--- config.mk ---
export PLATFORM = ihp-sg13g2
export DESIGN_NAME = exec_unit
export DESIGN_NICKNAME = d
export VERILOG_FILES = /design/src/rtl/exec_pkg.sv /design/src/rtl/div_iter.sv /design/src/rtl/exec_unit.sv
export SDC_FILE = /design/constraint.sdc
export NUM_CORES = 2
export LEC_CHECK = 0
export BUFFER_PORTS_ARGS = -buffer_cell sg13g2_buf_2
export CAP_MARGIN = 25
export CORE_AREA = 35 35 478 481
export DETAILED_ROUTE_END_ITERATION = 12
export DIE_AREA = 0 0 513 516
export PLACE_DENSITY = 0.69
export SYNTH_ARGS = -nofsm -noshare
export SYNTH_HDL_FRONTEND = slang
export SYNTH_HIERARCHICAL = 1
export SYNTH_SLANG_ARGS = --single-unit
--- constraint.sdc ---
create_clock -name clk -period 12.2 [get_ports clk]
set_input_delay 0 -clock clk [delete_from_list [all_inputs] [get_ports clk]]
set_output_delay 0 -clock clk [all_outputs]
set_load 0.01 [all_outputs]
--- src/rtl/exec_pkg.sv ---
// Shared definitions for the execute stage: ALU op codes, divider FSM
// states and forwarding select codes.
package exec_pkg;

  // ALU / divider operation codes carried on alu_controlE
  localparam logic [3:0] ALU_ADD  = 4'd0;
  localparam logic [3:0] ALU_SUB  = 4'd1;
  localparam logic [3:0] ALU_AND  = 4'd2;
  localparam logic [3:0] ALU_OR   = 4'd3;
  localparam logic [3:0] ALU_XOR  = 4'd4;
  localparam logic [3:0] ALU_SLT  = 4'd5;
  localparam logic [3:0] ALU_SLTU = 4'd6;
  localparam logic [3:0] ALU_SLL  = 4'd7;
  localparam logic [3:0] ALU_SRL  = 4'd8;
  localparam logic [3:0] ALU_SRA  = 4'd9;
  localparam logic [3:0] ALU_MUL  = 4'd10;
  localparam logic [3:0] ALU_RSVD = 4'd11;
  localparam logic [3:0] ALU_DIV  = 4'd12;
  localparam logic [3:0] ALU_DIVU = 4'd13;
  localparam logic [3:0] ALU_REM  = 4'd14;
  localparam logic [3:0] ALU_REMU = 4'd15;

  // Iterative divider states
  typedef enum logic [1:0] {
    IDLE = 2'd0,
    BUSY = 2'd1,
    DONE = 2'd2
  } div_state_e;

  // Operand forwarding selects
  localparam logic [1:0] FWD_RF   = 2'b00;
  localparam logic [1:0] FWD_WB   = 2'b01;
  localparam logic [1:0] FWD_MEM  = 2'b10;
  localparam logic [1:0] FWD_ZERO = 2'b11;

  // All four divide-family codes share the top two bits 11
  function automatic logic is_div_op(input logic [3:0] op);
    return (op == ALU_DIV) || (op == ALU_DIVU) || (op == ALU_REM) || (op == ALU_REMU);
  endfunction

endpackage

--- src/rtl/div_iter.sv ---
// Restoring radix-2 divider: one quotient bit per cycle on operand
// magnitudes, sign correction applied when the result is read in DONE.
// Special cases (divide by zero, signed overflow) are handled by the caller
// and never reach this block.
module div_iter
  import exec_pkg::*;
#(
  parameter int XLEN = 32
) (
  input  logic            clk,
  input  logic            rst_n,
  input  logic            start,
  input  logic            sign_op,
  input  logic            op_rem,
  input  logic [XLEN-1:0] a,
  input  logic [XLEN-1:0] b,
  input  logic            flush,
  output logic            busy,
  output logic            done,
  output logic [XLEN-1:0] result,
  output div_state_e      state
);

  localparam int CW = $clog2(XLEN);
  localparam logic [CW-1:0] LAST = CW'(XLEN - 1);

  logic [CW-1:0]   count;
  logic [XLEN-1:0] rem_q;
  logic [XLEN-1:0] quo_q;
  logic [XLEN-1:0] dvs_q;
  logic            neg_q;
  logic            neg_r;
  logic            sel_rem;

  logic            a_neg;
  logic            b_neg;
  logic [XLEN-1:0] a_mag;
  logic [XLEN-1:0] b_mag;
  logic [XLEN:0]   shifted;
  logic [XLEN:0]   diff;
  logic            fits;
  logic [XLEN-1:0] rem_nxt;
  logic [XLEN-1:0] quo_nxt;

  // Operand magnitudes for the signed variants
  assign a_neg = sign_op & a[XLEN-1];
  assign b_neg = sign_op & b[XLEN-1];
  assign a_mag = a_neg ? -a : a;
  assign b_mag = b_neg ? -b : b;

  // One restoring step: shift next dividend bit into the partial remainder,
  // subtract the divisor and keep the difference only if it did not borrow.
  assign shifted = {rem_q, quo_q[XLEN-1]};
  assign diff    = shifted - {1'b0, dvs_q};
  assign fits    = ~diff[XLEN];
  assign rem_nxt = fits ? diff[XLEN-1:0] : shifted[XLEN-1:0];
  assign quo_nxt = {quo_q[XLEN-2:0], fits};

  // Divider FSM, iteration counter and datapath registers
  always_ff @(posedge clk or negedge rst_n) begin
    if (!rst_n) begin
      state   <= IDLE;
      count   <= '0;
      rem_q   <= '0;
      quo_q   <= '0;
      dvs_q   <= '0;
      neg_q   <= 1'b0;
      neg_r   <= 1'b0;
      sel_rem <= 1'b0;
    end else begin
      case (state)
        IDLE: begin
          if (start) begin
            state   <= BUSY;
            count   <= '0;
            rem_q   <= '0;
            quo_q   <= a_mag;
            dvs_q   <= b_mag;
            neg_q   <= a_neg ^ b_neg;
            neg_r   <= a_neg;
            sel_rem <= op_rem;
          end
        end
        BUSY: begin
          if (flush) begin
            state <= IDLE;
            count <= '0;
          end else begin
            rem_q <= rem_nxt;
            quo_q <= quo_nxt;
            count <= count + 1'b1;
            if (count == LAST) begin
              state <= DONE;
            end
          end
        end
        DONE: begin
          state <= IDLE;
          count <= '0;
        end
        default: begin
          state <= IDLE;
          count <= '0;
        end
      endcase
    end
  end

  assign busy = (state == BUSY);
  assign done = (state == DONE);

  // Sign-corrected quotient or remainder, meaningful in DONE
  always_comb begin
    result = '0;
    if (sel_rem) begin
      result = neg_r ? -rem_q : rem_q;
    end else begin
      result = neg_q ? -quo_q : quo_q;
    end
  end

endmodule

--- src/rtl/exec_unit.sv ---
// Execute stage: operand forwarding, single-cycle ALU, iterative divider,
// branch-target adder and the EX/MEM pipeline register.
module exec_unit
  import exec_pkg::*;
#(
  parameter int XLEN = 32,
  parameter int SHW  = $clog2(XLEN)
) (
  input  logic            clk,
  input  logic            rst_n,
  input  logic            validE,
  input  logic            flushE,
  input  logic [3:0]      alu_controlE,
  input  logic            alu_srcE,
  input  logic [XLEN-1:0] RD1E,
  input  logic [XLEN-1:0] RD2E,
  input  logic [XLEN-1:0] immExtE,
  input  logic [XLEN-1:0] PCE,
  input  logic [XLEN-1:0] PC_plus4E,
  input  logic [4:0]      RdE,
  input  logic [1:0]      forwardAE,
  input  logic [1:0]      forwardBE,
  input  logic [XLEN-1:0] resultW,
  output logic            stallE,
  output logic            zeroE,
  output logic [XLEN-1:0] PC_targetE,
  output logic [XLEN-1:0] alu_resultM,
  output logic [XLEN-1:0] write_dataM,
  output logic [XLEN-1:0] PC_plus4M,
  output logic [4:0]      RdM,
  output logic            validM
);

  localparam logic [XLEN-1:0] SMIN = {1'b1, {(XLEN-1){1'b0}}};

  logic [XLEN-1:0] src_a;
  logic [XLEN-1:0] write_dataE;
  logic [XLEN-1:0] src_b;
  logic [SHW-1:0]  shamt;
  logic [XLEN-1:0] alu_result;
  logic [XLEN-1:0] resultE;

  logic            is_div;
  logic            div_signed;
  logic            div_rem;
  logic            div_by_zero;
  logic            div_ovf;
  logic            div_special;
  logic [XLEN-1:0] special_result;
  logic            div_start;
  logic            div_busy;
  logic            div_done;
  logic [XLEN-1:0] div_result;
  div_state_e      div_state;

  // Forwarding mux for operand A
  always_comb begin
    src_a = RD1E;
    case (forwardAE)
      FWD_RF:   src_a = RD1E;
      FWD_WB:   src_a = resultW;
      FWD_MEM:  src_a = alu_resultM;
      FWD_ZERO: src_a = '0;
      default:  src_a = '0;
    endcase
  end

  // Forwarding mux for operand B (also the store data, ahead of the immediate mux)
  always_comb begin
    write_dataE = RD2E;
    case (forwardBE)
      FWD_RF:   write_dataE = RD2E;
      FWD_WB:   write_dataE = resultW;
      FWD_MEM:  write_dataE = alu_resultM;
      FWD_ZERO: write_dataE = '0;
      default:  write_dataE = '0;
    endcase
  end

  assign src_b      = alu_srcE ? immExtE : write_dataE;
  assign shamt      = src_b[SHW-1:0];
  assign PC_targetE = PCE + immExtE;

  // Single-cycle ALU; divide codes and the reserved code yield zero here
  always_comb begin
    alu_result = '0;
    case (alu_controlE)
      ALU_ADD:  alu_result = src_a + src_b;
      ALU_SUB:  alu_result = src_a - src_b;
      ALU_AND:  alu_result = src_a & src_b;
      ALU_OR:   alu_result = src_a | src_b;
      ALU_XOR:  alu_result = src_a ^ src_b;
      ALU_SLT:  alu_result = {{(XLEN-1){1'b0}}, ($signed(src_a) < $signed(src_b))};
      ALU_SLTU: alu_result = {{(XLEN-1){1'b0}}, (src_a < src_b)};
      ALU_SLL:  alu_result = src_a << shamt;
      ALU_SRL:  alu_result = src_a >> shamt;
      ALU_SRA:  alu_result = $signed(src_a) >>> shamt;
      ALU_MUL:  alu_result = src_a * src_b;
      ALU_RSVD: alu_result = '0;
      default:  alu_result = '0;
    endcase
  end

  assign zeroE = (alu_result == '0);

  // Divide decode and the combinationally resolved special cases
  assign is_div      = is_div_op(alu_controlE);
  assign div_signed  = (alu_controlE == ALU_DIV) || (alu_controlE == ALU_REM);
  assign div_rem     = (alu_controlE == ALU_REM) || (alu_controlE == ALU_REMU);
  assign div_by_zero = (src_b == '0);
  assign div_ovf     = div_signed && (src_a == SMIN) && (src_b == '1);
  assign div_special = div_by_zero || div_ovf;

  // Special-case divide result: x/0 gives all ones (rem x); MIN/-1 gives MIN (rem 0)
  always_comb begin
    special_result = '0;
    if (div_by_zero) begin
      special_result = div_rem ? src_a : '1;
    end else if (div_ovf) begin
      special_result = div_rem ? '0 : src_a;
    end
  end

  // Start only from IDLE, so the divide still sitting in ID/EX during DONE cannot relaunch
  assign div_start = is_div && validE && !flushE && !div_special && (div_state == IDLE);
  assign stallE    = div_start || div_busy;

  div_iter #(
    .XLEN (XLEN)
  ) u_div (
    .clk     (clk),
    .rst_n   (rst_n),
    .start   (div_start),
    .sign_op (div_signed),
    .op_rem  (div_rem),
    .a       (src_a),
    .b       (src_b),
    .flush   (flushE),
    .busy    (div_busy),
    .done    (div_done),
    .result  (div_result),
    .state   (div_state)
  );

  // Result selection: finished divide, special-case divide, or ALU
  always_comb begin
    resultE = alu_result;
    if (is_div) begin
      resultE = div_done ? div_result : special_result;
    end
  end

  // EX/MEM pipeline register; a stall or flush inserts a zeroed bubble
  always_ff @(posedge clk or negedge rst_n) begin
    if (!rst_n) begin
      alu_resultM <= '0;
      write_dataM <= '0;
      PC_plus4M   <= '0;
      RdM         <= '0;
      validM      <= 1'b0;
    end else if (flushE || stallE) begin
      alu_resultM <= '0;
      write_dataM <= '0;
      PC_plus4M   <= '0;
      RdM         <= '0;
      validM      <= 1'b0;
    end else begin
      alu_resultM <= resultE;
      write_dataM <= write_dataE;
      PC_plus4M   <= PC_plus4E;
      RdM         <= RdE;
      validM      <= validE;
    end
  end

endmodule
==> out/metrics.cfg <==
[status]
status = finished clean

[sta]
finalHoldViolCount = 0
setup_viol = 0
finClkSkew_ns = 0.0127
drv_fanout = 0
finalCritPeriodShare_pct = 61.6
fin_ws_ns = 4.69
slew_violations = 0
fmax_mhz = 133
rsz0062_at_grt = no
tns_ns = 0
relSlewSlack_pct = 57.0
period_needed_ns = 7.51
tightest_slew_ns = 1.08

[setup_path]
crit_arrival_ns = 7.51
worstSetupEndpointType = output pin
cp.required_ns = 12.20
path_buf_inv = 9
critical-path-max-stage-delay_ns = 0.52
crit_path_top_delay_cell = a221oi_1
path_class = in2out
cp_common_cell = xnor2_1
cpLargestDelayFamily = compound AO/OA/AOI/OAI gates
cp_max_fo = 8
worstSetupStartpointType = input pin

[cells_and_area]
design_area_um2 = 83500
area_growth_pct = 4.32
stdcell_count = 7562
layout-drive-gt1-share_pct = 5.83
nets = 7771
diodes = 0
fin_util_pct = 42.7

[clock_tree]
clock-root-buffer = buf_16
hold_buffers = 63
clk_pin_slew_ns = 0.03
numCtsBuffers = 32
cts_resized = 0
clk_path_buf_depth = 3
tritoncts = built
clock_latency_ns = 0.27
htreeDepth = 2
cts_setup_buffers = 0
cts_sinks = 208

[drt]
viasPerCell = 7.10
vias = 53700
wirelength_um = 269000
wl_per_cell_um = 35.6
drt_pre_antenna_iters = 5
dr.first_iter.drc_count = 5710
ant_nets = 0
drc = 0

[placed_design]
post-place-ws_ns = 4.96
port_buffers = 345
dpl.hpwl_um = 230000
placed_area_um2 = 81000
dp_cells = 7464
gp_congestion = 0.686

[yosys]
synth_top_cell_area_share_pct = 16.9
synth_common_cells = nor2_1 (1126), xnor2_1 (932), o21ai_1 (796), nand2_1 (789), a21oi_1 (585)
yosys_warnings = 4
ys_ff_latch = 208
synth_fp_nets = 7460
synthCells = 7250
synth.avg_cell_area_um2 = 11.0
syn_area_um2 = 80100
synth_area_leaders = xnor2_1 (17%), dfrbpq_1 (13%), nor2_1 (10%), o21ai_1 (9.0%), nand2_1 (7.2%)
ys_seq_area_share_pct = 12.7
synth_top_area_cell = xnor2_1
synth_flop_cell = dfrbpq_1
synth_most_common_cell = nor2_1
ys_types = 41

[floorplanning]
num_rows = 117
tap_cells = 0
dieWidth_um = 513
die_area_um2 = 265000
pin_count = 346
initial_core_util_pct = 40.9
dieHeight_um = 516
core-area_um2 = 196000

[global_route]
grt_max_degree = 9
grt_overflow = 0
groute.usage.overall_pct = 12.5
grt_pass1_wl_um = 379000
grt_pass1_vias = 48100
antenna_found_initial = 0

[pwr]
leakagePower_nw = 7320
p_per_area_nw_per_um2 = 93.5
ir_drop_mv = 6.51

[worst_hold_path]
min_path_type = in2reg

[flow_run]
max_cap_violations = 0

-- power by group --
| part | switching (mW) | internal, mW |
|---|---|---|
| sequential | 0.0874 | 1.06 |
| combinational | 3.85 | 2.18 |
| clock | 0.213 | 0.405 |
| total | 4.15 | 3.65 |
-- cell families after synthesis --
| group | after synthesis | share of synthesized area (%) |
|---|---|---|
| and+or+nand+nor | 3027 | 31.2 |
| AOI/OAI and AO/OA | 1794 | 22.1 |
| xor gates and xnor gates | 1200 | 21.8 |
| buffers and inverters | 894 | 9.27 |
| DFF | 208 | 12.7 |
| muxes | 127 | 2.96 |
-- metrics by stage --
step / hold slack (ns) / power [mW]
6_report: 0.0654 / 7.81
5_1_grt: 0.00681 / 8.34
4_1_cts: 0.00377 / 7.69
3_5_place_dp: 0.152 / 7.04
3_3_place_gp: 0.150 / 6.90
2_1_floorplan: 0.0690 / 5.68
-- tightest hold or removal path, stage by stage --
cell     delay, ns
buf_2         0.06
mux2_1        0.12
a22oi_1       0.08
nor2_1        0.04
-- cells in the final DEF, fill, tap and decap left out, types with 156 or more instances in the layout --
cell type,instances
buf_2,345
a22oi_1,156
a21oi_1,585
nand2b_1,176
o21ai_1,796
xor2_1,268
nor2_1,1126
nand2_1,789
nor3_1,159
buf_1,550
dfrbpq_1,208
inv_1,202
xnor2_1,932
-- sequential cells by signal (all words and copies together), names as in the netlist --
name and flops:
u_div/neg_q 1, validM 1, u_div/rem_q 32, u_div/neg_r 1, RdM 5, u_div/count 5
u_div/dvs_q 32, alu_resultM 32, PC_plus4M 32, write_dataM 32, u_div/sel_rem 1, u_div/state 2
u_div/quo_q 32
-- final timing paths --
path                                 from         endpoint  slack (ns)  cells after the start
min in group asynchronous           rst_n     PC_plus4M[2]        0.14                      2
hold reg to reg            u_div/rem_q[1]   u_div/rem_q[1]        0.28                      2
hold / removal                   RD2E[14]  write_dataM[14]        0.07                      4
setup / recovery             forwardBE[1]            zeroE        4.69                     38
setup reg to reg           alu_resultM[5]  alu_resultM[31]        5.30                     35
max in group asynchronous           rst_n   write_dataM[7]       10.70                      7
-- routing by layer --
layer	wire, um	global-route usage [%]	vias up
Metal1	-	-	24800
Metal2	118000	29.1	24500
Metal3	109000	18.7	3936
Metal4	38100	3.13	374
Metal5	4180	0.273	-
-- cell type report --
class / instances / area (um2)
clock buffer: 34 / 1540
clock inverter: 1 / 7.26
fill: 12700 / 112000
inverter: 213 / 1180
multi-input combinational: 6148 / 62500
sequential: 208 / 10200
timing repair buffer: 958 / 8150
(Power assumes the default switching activity.)
